--- src/rtl/ex_muldiv_stage_pkg.sv ---
// Shared constants for the execute stage: ALU opcodes, mul/div op and HI/LO select codes,
// control-field widths and the mul/div FSM state type.
package ex_muldiv_stage_pkg;

  localparam int NB_REG     = 5;
  localparam int NB_CTR_WB  = 2;
  localparam int NB_CTR_MEM = 8;
  localparam int NB_MEM_CTL = NB_CTR_MEM >> 1;

  localparam logic [3:0] ALU_ADD  = 4'd0;
  localparam logic [3:0] ALU_SUB  = 4'd1;
  localparam logic [3:0] ALU_AND  = 4'd2;
  localparam logic [3:0] ALU_OR   = 4'd3;
  localparam logic [3:0] ALU_XOR  = 4'd4;
  localparam logic [3:0] ALU_NOR  = 4'd5;
  localparam logic [3:0] ALU_SLT  = 4'd6;
  localparam logic [3:0] ALU_SLTU = 4'd7;
  localparam logic [3:0] ALU_SLL  = 4'd8;
  localparam logic [3:0] ALU_SRL  = 4'd9;
  localparam logic [3:0] ALU_SRA  = 4'd10;
  localparam logic [3:0] ALU_LUI  = 4'd11;

  localparam logic [1:0] MD_OP_MULT  = 2'd0;
  localparam logic [1:0] MD_OP_MULTU = 2'd1;
  localparam logic [1:0] MD_OP_DIV   = 2'd2;
  localparam logic [1:0] MD_OP_DIVU  = 2'd3;

  localparam logic [1:0] HILO_SEL_NONE = 2'd0;
  localparam logic [1:0] HILO_SEL_HI   = 2'd1;
  localparam logic [1:0] HILO_SEL_LO   = 2'd2;

  typedef enum logic [1:0] {MD_IDLE, MD_BUSY, MD_DONE} md_state_e;

endpackage

--- src/rtl/ex_muldiv_stage_if.sv ---
// Execute-stage bus: ID/EX inputs, EX/MEM latch outputs, stall and busy.
// o_ovf exists only when EX_OVERFLOW_TRAP_EN is defined.
interface ex_muldiv_stage_if
  import ex_muldiv_stage_pkg::*;
#(
  parameter int NB_BITS   = 32,
  parameter int NB_ALU_OP = 4
);
  logic [NB_BITS-1:0]   i_rs_data;
  logic [NB_BITS-1:0]   i_rt_data;
  logic [NB_BITS-1:0]   i_imm;
  logic [4:0]           i_shamt;
  logic [NB_ALU_OP-1:0] i_alu_op;
  logic                 i_alu_src;
  logic                 i_md_start;
  logic [1:0]           i_md_op;
  logic [1:0]           i_hilo_sel;
  logic [NB_MEM_CTL-1:0] i_write_ctl;
  logic [NB_MEM_CTL-1:0] i_read_ctl;
  logic [NB_REG-1:0]    i_reg_dst;
  logic [NB_CTR_WB-1:0] i_wb_ctl;
  logic [NB_BITS-1:0]   o_addr;
  logic [NB_BITS-1:0]   o_data;
  logic [NB_MEM_CTL-1:0] o_write_ctl;
  logic [NB_MEM_CTL-1:0] o_read_ctl;
  logic [NB_REG-1:0]    o_reg_dst;
  logic [NB_CTR_WB-1:0] o_wb_ctl;
  logic                 o_stall;
  logic                 o_md_busy;
`ifdef EX_OVERFLOW_TRAP_EN
  logic                 o_ovf;
`endif

  modport slave (
`ifdef EX_OVERFLOW_TRAP_EN
    output o_ovf,
`endif
    input  i_rs_data, i_rt_data, i_imm, i_shamt, i_alu_op, i_alu_src, i_md_start,
           i_md_op, i_hilo_sel, i_write_ctl, i_read_ctl, i_reg_dst, i_wb_ctl,
    output o_addr, o_data, o_write_ctl, o_read_ctl, o_reg_dst, o_wb_ctl, o_stall, o_md_busy
  );

  modport master (
`ifdef EX_OVERFLOW_TRAP_EN
    input  o_ovf,
`endif
    output i_rs_data, i_rt_data, i_imm, i_shamt, i_alu_op, i_alu_src, i_md_start,
           i_md_op, i_hilo_sel, i_write_ctl, i_read_ctl, i_reg_dst, i_wb_ctl,
    input  o_addr, o_data, o_write_ctl, o_read_ctl, o_reg_dst, o_wb_ctl, o_stall, o_md_busy
  );
endinterface

--- src/rtl/ex_muldiv_stage_mul_div_unit.sv ---
// Iterative HI/LO unit: magnitude shift-add multiply / restoring divide, one bit per cycle,
// sign correction applied in DONE when HI/LO are written.
module mul_div_unit
  import ex_muldiv_stage_pkg::*;
#(
  parameter int NB_BITS   = 32,
  parameter int NB_MD_CNT = 6
) (
  input  logic               i_clk,
  input  logic               i_rst,
  input  logic               i_start,
  input  logic [1:0]         i_op,
  input  logic [NB_BITS-1:0] i_a,
  input  logic [NB_BITS-1:0] i_b,
  output logic [NB_BITS-1:0] o_hi,
  output logic [NB_BITS-1:0] o_lo,
  output logic               o_busy
);

  function automatic logic [NB_BITS-1:0] f_neg_if(input logic [NB_BITS-1:0] x, input logic neg);
    return neg ? (~x + 1'b1) : x;
  endfunction

  function automatic logic [2*NB_BITS-1:0] f_neg_wide_if(input logic [2*NB_BITS-1:0] x,
                                                         input logic neg);
    return neg ? (~x + 1'b1) : x;
  endfunction

  md_state_e              r_state;
  logic [NB_MD_CNT-1:0]   r_cnt;
  logic [NB_BITS-1:0]     r_acc, r_ext, r_opb, r_hi, r_lo;
  logic                   r_is_div, r_neg_q, r_neg_r, r_busy;

  logic                   w_signed, w_a_neg, w_b_neg;
  logic [NB_BITS-1:0]     w_mag_a, w_mag_b;
  logic [NB_BITS:0]       w_mul_sum, w_rem_sh, w_diff;
  logic [2*NB_BITS-1:0]   w_prod;

  assign w_signed = (i_op == MD_OP_MULT) || (i_op == MD_OP_DIV);
  assign w_a_neg  = w_signed & i_a[NB_BITS-1];
  assign w_b_neg  = w_signed & i_b[NB_BITS-1];
  assign w_mag_a  = f_neg_if(i_a, w_a_neg);
  assign w_mag_b  = f_neg_if(i_b, w_b_neg);

  // r_acc holds the product high half / partial remainder, r_ext the multiplier / quotient
  assign w_mul_sum = {1'b0, r_acc} + (r_ext[0] ? {1'b0, r_opb} : '0);
  assign w_rem_sh  = {r_acc, r_ext[NB_BITS-1]};
  assign w_diff    = w_rem_sh - {1'b0, r_opb};
  assign w_prod    = f_neg_wide_if({r_acc, r_ext}, r_neg_q);

  always_ff @(posedge i_clk) begin
    if (i_rst) begin
      r_state  <= MD_IDLE;
      r_cnt    <= '0;
      r_acc    <= '0;
      r_ext    <= '0;
      r_opb    <= '0;
      r_hi     <= '0;
      r_lo     <= '0;
      r_is_div <= 1'b0;
      r_neg_q  <= 1'b0;
      r_neg_r  <= 1'b0;
      r_busy   <= 1'b0;
    end else begin
      case (r_state)
        MD_IDLE: begin
          if (i_start) begin
            r_is_div <= i_op[1];
            r_opb    <= w_mag_b;
            r_neg_r  <= w_a_neg;
            r_cnt    <= '0;
            r_busy   <= 1'b1;
            if (i_op[1] && (i_b == '0)) begin
              // Divide by zero skips iteration: LO all ones, HI the original dividend
              r_acc   <= w_mag_a;
              r_ext   <= '1;
              r_neg_q <= 1'b0;
              r_state <= MD_DONE;
            end else begin
              r_acc   <= '0;
              r_ext   <= w_mag_a;
              r_neg_q <= w_a_neg ^ w_b_neg;
              r_state <= MD_BUSY;
            end
          end
        end
        MD_BUSY: begin
          if (r_is_div) begin
            if (!w_diff[NB_BITS]) begin
              r_acc <= w_diff[NB_BITS-1:0];
              r_ext <= {r_ext[NB_BITS-2:0], 1'b1};
            end else begin
              r_acc <= w_rem_sh[NB_BITS-1:0];
              r_ext <= {r_ext[NB_BITS-2:0], 1'b0};
            end
          end else begin
            r_acc <= w_mul_sum[NB_BITS:1];
            r_ext <= {w_mul_sum[0], r_ext[NB_BITS-1:1]};
          end
          if (r_cnt == NB_MD_CNT'(NB_BITS-1)) begin
            r_cnt   <= '0;
            r_state <= MD_DONE;
          end else begin
            r_cnt <= r_cnt + 1'b1;
          end
        end
        MD_DONE: begin
          if (r_is_div) begin
            r_lo <= f_neg_if(r_ext, r_neg_q);
            r_hi <= f_neg_if(r_acc, r_neg_r);
          end else begin
            r_lo <= w_prod[NB_BITS-1:0];
            r_hi <= w_prod[2*NB_BITS-1:NB_BITS];
          end
          r_busy  <= 1'b0;
          r_state <= MD_IDLE;
        end
        default: begin
          r_busy  <= 1'b0;
          r_state <= MD_IDLE;
        end
      endcase
    end
  end

  assign o_hi   = r_hi;
  assign o_lo   = r_lo;
  assign o_busy = r_busy;

endmodule

--- src/rtl/ex_muldiv_stage.sv ---
// MIPS execute stage: combinational ALU, HI/LO read mux and the EX/MEM latch.
// Optional EX_OVERFLOW_TRAP_EN: signed ADD/SUB overflow squashes the write and pulses o_ovf.
module ex_muldiv_stage
  import ex_muldiv_stage_pkg::*;
#(
  parameter int NB_BITS   = 32,
  parameter int NB_ALU_OP = 4,
  parameter int NB_MD_CNT = 6
) (
  input  logic             i_clk,
  input  logic             i_rst,
  ex_muldiv_stage_if.slave ex_if
);

  logic [NB_BITS-1:0]        w_b, w_alu, w_hi, w_lo, w_addr;
  logic signed [NB_BITS-1:0] w_a_s, w_b_s;
  logic                      w_busy, w_stall, w_kill;

  logic [NB_BITS-1:0]    r_addr, r_data;
  logic [NB_MEM_CTL-1:0] r_write_ctl, r_read_ctl;
  logic [NB_REG-1:0]     r_reg_dst;
  logic [NB_CTR_WB-1:0]  r_wb_ctl;

  assign w_b   = ex_if.i_alu_src ? ex_if.i_imm : ex_if.i_rt_data;
  assign w_a_s = $signed(ex_if.i_rs_data);
  assign w_b_s = $signed(w_b);

  always_comb begin
    w_alu = '0;
    case (ex_if.i_alu_op)
      ALU_ADD:  w_alu = ex_if.i_rs_data + w_b;
      ALU_SUB:  w_alu = ex_if.i_rs_data - w_b;
      ALU_AND:  w_alu = ex_if.i_rs_data & w_b;
      ALU_OR:   w_alu = ex_if.i_rs_data | w_b;
      ALU_XOR:  w_alu = ex_if.i_rs_data ^ w_b;
      ALU_NOR:  w_alu = ~(ex_if.i_rs_data | w_b);
      ALU_SLT:  w_alu = NB_BITS'(w_a_s < w_b_s);
      ALU_SLTU: w_alu = NB_BITS'(ex_if.i_rs_data < w_b);
      ALU_SLL:  w_alu = w_b << ex_if.i_shamt;
      ALU_SRL:  w_alu = w_b >> ex_if.i_shamt;
      ALU_SRA:  w_alu = w_b_s >>> ex_if.i_shamt;
      ALU_LUI:  w_alu = w_b << 16;
      default:  w_alu = '0;
    endcase
  end

  always_comb begin
    w_addr = w_alu;
    if (ex_if.i_hilo_sel == HILO_SEL_HI)      w_addr = w_hi;
    else if (ex_if.i_hilo_sel == HILO_SEL_LO) w_addr = w_lo;
  end

`ifdef EX_OVERFLOW_TRAP_EN
  logic r_ovf;
  always_comb begin
    w_kill = 1'b0;
    if (ex_if.i_hilo_sel == HILO_SEL_NONE) begin
      if (ex_if.i_alu_op == ALU_ADD)
        w_kill = (w_a_s[NB_BITS-1] == w_b_s[NB_BITS-1]) && (w_alu[NB_BITS-1] != w_a_s[NB_BITS-1]);
      else if (ex_if.i_alu_op == ALU_SUB)
        w_kill = (w_a_s[NB_BITS-1] != w_b_s[NB_BITS-1]) && (w_alu[NB_BITS-1] != w_a_s[NB_BITS-1]);
    end
  end
  always_ff @(posedge i_clk) begin
    if (i_rst || w_stall) r_ovf <= 1'b0;
    else                  r_ovf <= w_kill;
  end
  assign ex_if.o_ovf = r_ovf;
`else
  assign w_kill = 1'b0;
`endif

  // A dependent instruction waits while the unit is busy; the held slot latches a bubble
  assign w_stall = w_busy & (ex_if.i_md_start | (ex_if.i_hilo_sel != HILO_SEL_NONE));

  mul_div_unit #(.NB_BITS(NB_BITS), .NB_MD_CNT(NB_MD_CNT)) u_mul_div_unit (
    .i_clk   (i_clk),
    .i_rst   (i_rst),
    .i_start (ex_if.i_md_start & ~w_stall),
    .i_op    (ex_if.i_md_op),
    .i_a     (ex_if.i_rs_data),
    .i_b     (ex_if.i_rt_data),
    .o_hi    (w_hi),
    .o_lo    (w_lo),
    .o_busy  (w_busy)
  );

  // EX/MEM latch
  always_ff @(posedge i_clk) begin
    if (i_rst || w_stall) begin
      r_addr      <= '0;
      r_data      <= '0;
      r_write_ctl <= '0;
      r_read_ctl  <= '0;
      r_reg_dst   <= '0;
      r_wb_ctl    <= '0;
    end else begin
      r_addr      <= w_addr;
      r_data      <= ex_if.i_rt_data;
      r_write_ctl <= w_kill ? '0 : ex_if.i_write_ctl;
      r_read_ctl  <= ex_if.i_read_ctl;
      r_reg_dst   <= ex_if.i_reg_dst;
      r_wb_ctl    <= w_kill ? '0 : ex_if.i_wb_ctl;
    end
  end

  assign ex_if.o_addr      = r_addr;
  assign ex_if.o_data      = r_data;
  assign ex_if.o_write_ctl = r_write_ctl;
  assign ex_if.o_read_ctl  = r_read_ctl;
  assign ex_if.o_reg_dst   = r_reg_dst;
  assign ex_if.o_wb_ctl    = r_wb_ctl;
  assign ex_if.o_stall     = w_stall;
  assign ex_if.o_md_busy   = w_busy;

endmodule

--- src/flat_wrapper.sv ---
// flat-port wrapper written by rule: the top's interface ports become plain ports
module ex_muldiv_stage_flat import ex_muldiv_stage_pkg::*;
#(
  parameter int NB_BITS   = 32,
  parameter int NB_ALU_OP = 4,
  parameter int NB_MD_CNT = 6
)
  (i_clk, i_rst, ex_if_i_rs_data, ex_if_i_rt_data, ex_if_i_imm, ex_if_i_shamt, ex_if_i_alu_op, ex_if_i_alu_src, ex_if_i_md_start, ex_if_i_md_op, ex_if_i_hilo_sel, ex_if_i_write_ctl, ex_if_i_read_ctl, ex_if_i_reg_dst, ex_if_i_wb_ctl, ex_if_o_addr, ex_if_o_data, ex_if_o_write_ctl, ex_if_o_read_ctl, ex_if_o_reg_dst, ex_if_o_wb_ctl, ex_if_o_stall, ex_if_o_md_busy);
  ex_muldiv_stage_if #(.NB_BITS(NB_BITS), .NB_ALU_OP(NB_ALU_OP)) ex_if_i ();
  input  logic i_clk;
  input  logic i_rst;
  input wire logic [$bits(ex_if_i.i_rs_data)-1:0] ex_if_i_rs_data;
  input wire logic [$bits(ex_if_i.i_rt_data)-1:0] ex_if_i_rt_data;
  input wire logic [$bits(ex_if_i.i_imm)-1:0] ex_if_i_imm;
  input wire logic [$bits(ex_if_i.i_shamt)-1:0] ex_if_i_shamt;
  input wire logic [$bits(ex_if_i.i_alu_op)-1:0] ex_if_i_alu_op;
  input wire logic [$bits(ex_if_i.i_alu_src)-1:0] ex_if_i_alu_src;
  input wire logic [$bits(ex_if_i.i_md_start)-1:0] ex_if_i_md_start;
  input wire logic [$bits(ex_if_i.i_md_op)-1:0] ex_if_i_md_op;
  input wire logic [$bits(ex_if_i.i_hilo_sel)-1:0] ex_if_i_hilo_sel;
  input wire logic [$bits(ex_if_i.i_write_ctl)-1:0] ex_if_i_write_ctl;
  input wire logic [$bits(ex_if_i.i_read_ctl)-1:0] ex_if_i_read_ctl;
  input wire logic [$bits(ex_if_i.i_reg_dst)-1:0] ex_if_i_reg_dst;
  input wire logic [$bits(ex_if_i.i_wb_ctl)-1:0] ex_if_i_wb_ctl;
  output wire logic [$bits(ex_if_i.o_addr)-1:0] ex_if_o_addr;
  output wire logic [$bits(ex_if_i.o_data)-1:0] ex_if_o_data;
  output wire logic [$bits(ex_if_i.o_write_ctl)-1:0] ex_if_o_write_ctl;
  output wire logic [$bits(ex_if_i.o_read_ctl)-1:0] ex_if_o_read_ctl;
  output wire logic [$bits(ex_if_i.o_reg_dst)-1:0] ex_if_o_reg_dst;
  output wire logic [$bits(ex_if_i.o_wb_ctl)-1:0] ex_if_o_wb_ctl;
  output wire logic [$bits(ex_if_i.o_stall)-1:0] ex_if_o_stall;
  output wire logic [$bits(ex_if_i.o_md_busy)-1:0] ex_if_o_md_busy;
  assign ex_if_i.i_rs_data = ex_if_i_rs_data;
  assign ex_if_i.i_rt_data = ex_if_i_rt_data;
  assign ex_if_i.i_imm = ex_if_i_imm;
  assign ex_if_i.i_shamt = ex_if_i_shamt;
  assign ex_if_i.i_alu_op = ex_if_i_alu_op;
  assign ex_if_i.i_alu_src = ex_if_i_alu_src;
  assign ex_if_i.i_md_start = ex_if_i_md_start;
  assign ex_if_i.i_md_op = ex_if_i_md_op;
  assign ex_if_i.i_hilo_sel = ex_if_i_hilo_sel;
  assign ex_if_i.i_write_ctl = ex_if_i_write_ctl;
  assign ex_if_i.i_read_ctl = ex_if_i_read_ctl;
  assign ex_if_i.i_reg_dst = ex_if_i_reg_dst;
  assign ex_if_i.i_wb_ctl = ex_if_i_wb_ctl;
  assign ex_if_o_addr = ex_if_i.o_addr;
  assign ex_if_o_data = ex_if_i.o_data;
  assign ex_if_o_write_ctl = ex_if_i.o_write_ctl;
  assign ex_if_o_read_ctl = ex_if_i.o_read_ctl;
  assign ex_if_o_reg_dst = ex_if_i.o_reg_dst;
  assign ex_if_o_wb_ctl = ex_if_i.o_wb_ctl;
  assign ex_if_o_stall = ex_if_i.o_stall;
  assign ex_if_o_md_busy = ex_if_i.o_md_busy;
  ex_muldiv_stage #(.NB_BITS(NB_BITS), .NB_ALU_OP(NB_ALU_OP), .NB_MD_CNT(NB_MD_CNT)) u_core (.i_clk(i_clk), .i_rst(i_rst), .ex_if(ex_if_i));
endmodule
--- config.mk ---
export PLATFORM = ihp-sg13g2
export DESIGN_NAME = ex_muldiv_stage_flat
export DESIGN_NICKNAME = d
export VERILOG_FILES = /design/src/rtl/ex_muldiv_stage_pkg.sv /design/src/rtl/ex_muldiv_stage_if.sv /design/src/rtl/ex_muldiv_stage_mul_div_unit.sv /design/src/rtl/ex_muldiv_stage.sv /design/src/flat_wrapper.sv
export SDC_FILE = /design/constraint.sdc
export NUM_CORES = 1
export LEC_CHECK = 0
export BUFFER_PORTS_ARGS = -buffer_cell sg13g2_buf_2
export CAP_MARGIN = 40
export CORE_MARGIN = 30
export CORE_UTILIZATION = 60
export DETAILED_ROUTE_END_ITERATION = 12
export HOLD_SLACK_MARGIN = 0.12
export PLACE_DENSITY = 0.89
export SYNTH_ARGS = -nofsm -noshare
export SYNTH_HDL_FRONTEND = slang
export SYNTH_HIERARCHICAL = 1
export SYNTH_SLANG_ARGS = --single-unit
--- constraint.sdc ---
create_clock -name i_clk -period 9.5 [get_ports i_clk]
set_input_delay 1.9 -clock i_clk [delete_from_list [all_inputs] [get_ports i_clk]]
set_output_delay 1.9 -clock i_clk [all_outputs]
set_load 0.05 [all_outputs]
==> metrics.txt <==
gr ovfl total 0; core area 85600 um^2; root buffer cell buf_16; crit path launch type input port; cts bufs inserted 41; Clock H-tree levels 3; max incr delay on CP 0.38 ns; Post-Syn Instances 4321; num ports 209; top post-synthesis cells by area dfrbpq_1, o21ai_1, nor2_1; Iter 0 DRT Violations 3365; vias in the first global route 30200; most frequent cells in the layout nor2_1, o21ai_1, buf_1; Max Fclk 175 MHz; Hold Path Class reg2reg; RD Place Congestion 0.701; placed cells 4659; Syn Area/Cell 12.1 um^2; combinational share of power 33.1%; GRT Resource Usage Total 15.2%; number of diodes 0; routed wire length 153 mm; max-fanout violation count 0; DR pass1 iterations 5; Crit path top cell by count buf_1; Chip Width 355 um; final setup vio count 0; Die Height 355 um; worst path buffer plus inverter count 10; Post-CTS Hold Fix Bufs 0; Finished Layout Cells 4701; min Tclk post-route 5.70 ns; mean number of vias per cell 7.07; initial antenna violation count 0; drt drc 0; die area 126000 um^2; final setup TNS 0 ns; slowest stage cell on the critical path a221oi_1; share of layout cells above drive strength 1 6.17%; IO Port Bufs 208; hold_ws 0.276 ns; TritonCTS clock tree done; Worst EP arrival 5.82 ns; RSZ-0062 raised after global routing no; Primary FF master, synth dfrbpq_1; commonest non-fill, non-tap cell in the layout nor2_1; Yosys warning total 5; Netlist cell types 40; via count of the routed design 33300; CTS max path bufs 3; Final Hold Fails 0; Reg clk slew, reported paths 0.03 ns; flops & latches, synth 251; leakage power 2130 nW; largest net degree at the start of global routing 9; detailed-route wire length per cell 32.6 um; DP Wirelength 127 mm; Mapped Area 52100 um^2; global-route wire length before repair 224 mm; critical path class in2reg; Psw 1.22 mW; Clock power frac 25.4%; Initial Util 60.9%; Crit path required time 9.62 ns; final worst-path cycle share 60.0%; row cnt 77; Clk Latency, worst-skew pair 0.27 ns; sequential share of power 41.5%; biggest area consumer among synthesized cells dfrbpq_1; Max Slew Vio Count 0; post-synth top area share 23.6%; Worst setup EP type register; Slew @ Worst Pin 0.659 ns; Max Cap Viol 0; Sink Count 251; Internal 2.64 mW; largest delay contributor family on the critical path buffers and inverters; NumNets Final 4830; critical path fanouts, max 8; post-cts sizing count 0; status complete, no violations; # Post-CTS Setup Buffers 0; Antenna Nets Post-Route 0; Clock Skews 0.00841 ns; Area Growth Syn to Fin 7.35%; n_taps 0; Peak VDD IR 3.24 mV; Rel. slew slack 73.7%; pwr dens 69.2 nW/um^2; switch share 31.6%; Seq/Total Area, Yosys 23.6%
==> per-layer routing <==
metal,up-vias,track usage (%),wire length [um]
Metal4,185,2.20,19100
Metal3,2577,25.5,70600
Metal1,15400,-,-
Metal5,-,0.266,1840
Metal2,15000,33.9,61600
==> cell type report <==
type	instances	area, um^2
Fill cell	4530	29700
Timing Repair Buffer	642	5040
Inverter	126	689
Multi-Input combinational cell	3389	34200
Sequential cell	251	12300
Clock buffer	42	1910
Tie cell	251	1820
==> flip-flops by register name (all words and copies together) (netlist names) <==
signal	cells
u_core/u_mul_div_unit/r_neg_q	1
u_core/ex_if.o_write_ctl	4
u_core/ex_if.o_wb_ctl	2
u_core/u_mul_div_unit/r_opb	32
u_core/u_mul_div_unit/r_neg_r	1
u_core/u_mul_div_unit/r_ext	32
u_core/u_mul_div_unit/r_state	2
u_core/ex_if.o_reg_dst	5
u_core/u_mul_div_unit/o_busy	1
u_core/ex_if.o_read_ctl	4
u_core/ex_if.o_addr	32
u_core/u_mul_div_unit/r_cnt	6
u_core/u_mul_div_unit/o_hi	32
u_core/ex_if.o_data	32
u_core/u_mul_div_unit/r_is_div	1
u_core/u_mul_div_unit/r_acc	32
u_core/u_mul_div_unit/o_lo	32
==> stage by stage <==
step                      worst slack, ns  power [mW]  utilization (%)  area (um^2)
after floorplan                      5.10        2.55                -        53900
after global placement               3.89        2.81             63.1        54000
after detailed placement             3.68        2.84             63.1        54000
after CTS                            4.01        3.82             65.3        56000
after global routing                 3.60        4.00             65.3        56000
final                                3.80        3.87             65.3        56000
==> synthesized netlist by cell type, types with 59 or more instances <==
| cell type | n |
|---|---|
| buf_1 | 409 |
| nand3_1 | 109 |
| nor3_1 | 171 |
| and2_1 | 122 |
| nand2b_1 | 111 |
| nor2_1 | 563 |
| dfrbpq_1 | 251 |
| xor2_1 | 59 |
| a221oi_1 | 122 |
| o21ai_1 | 479 |
| nor2b_1 | 98 |
| buf_2 | 86 |
| mux2_1 | 143 |
| inv_1 | 124 |
| a21o_1 | 68 |
| a21oi_1 | 402 |
| nand2_1 | 363 |
| a22oi_1 | 104 |
| xnor2_1 | 221 |
==> final timing paths <==
path                                                             startpoint                                            to  slack, ns  cells past startpoint
worst max-delay path                                        ex_if_i_alu_src            u_core/ex_if.o_addr[31]$_SDFF_PP0_       3.80                     25
worst min-delay path            u_core/u_mul_div_unit/r_cnt[5]$_SDFFE_PP0P_   u_core/u_mul_div_unit/r_cnt[5]$_SDFFE_PP0P_       0.28                      2
worst max register to register  u_core/u_mul_div_unit/r_acc[0]$_SDFFE_PP0P_  u_core/u_mul_div_unit/r_acc[10]$_SDFFE_PP0P_       6.20                     16
worst min register to register  u_core/u_mul_div_unit/r_cnt[5]$_SDFFE_PP0P_   u_core/u_mul_div_unit/r_cnt[5]$_SDFFE_PP0P_       0.28                      2
==> worst min-delay path: cells and delay by family (launching register included) <==
family / cells / cell delay, ns
DFF: 1 / 0.17
buffers and inverters: 1 / 0.03
and+or+nand+nor: 1 / 0.04
==> logic make-up (layout without fill, tap and decap cells) <==
logic type	after synthesis	count (layout)	share of synthesized area, %
simple gates	1760	1760	28.6
flops	251	251	23.6
buf+inv	679	810	10.8
xor+xnor	280	280	7.80
compound gates	1186	1186	22.9
other cells	2	251	0.0279
mux	163	163	6.37
==> power by group through the flow <==
stage / clock network, mW / logic (mW) / registers, mW
final: 0.982 / 1.28 / 1.61
after global routing: 1.02 / 1.37 / 1.61
after CTS: 0.979 / 1.23 / 1.61
after detailed placement: 0 / 1.22 / 1.62
after global placement: 0 / 1.20 / 1.61
after floorplan: 0 / 0.940 / 1.61
(Power assumes the default switching activity.)
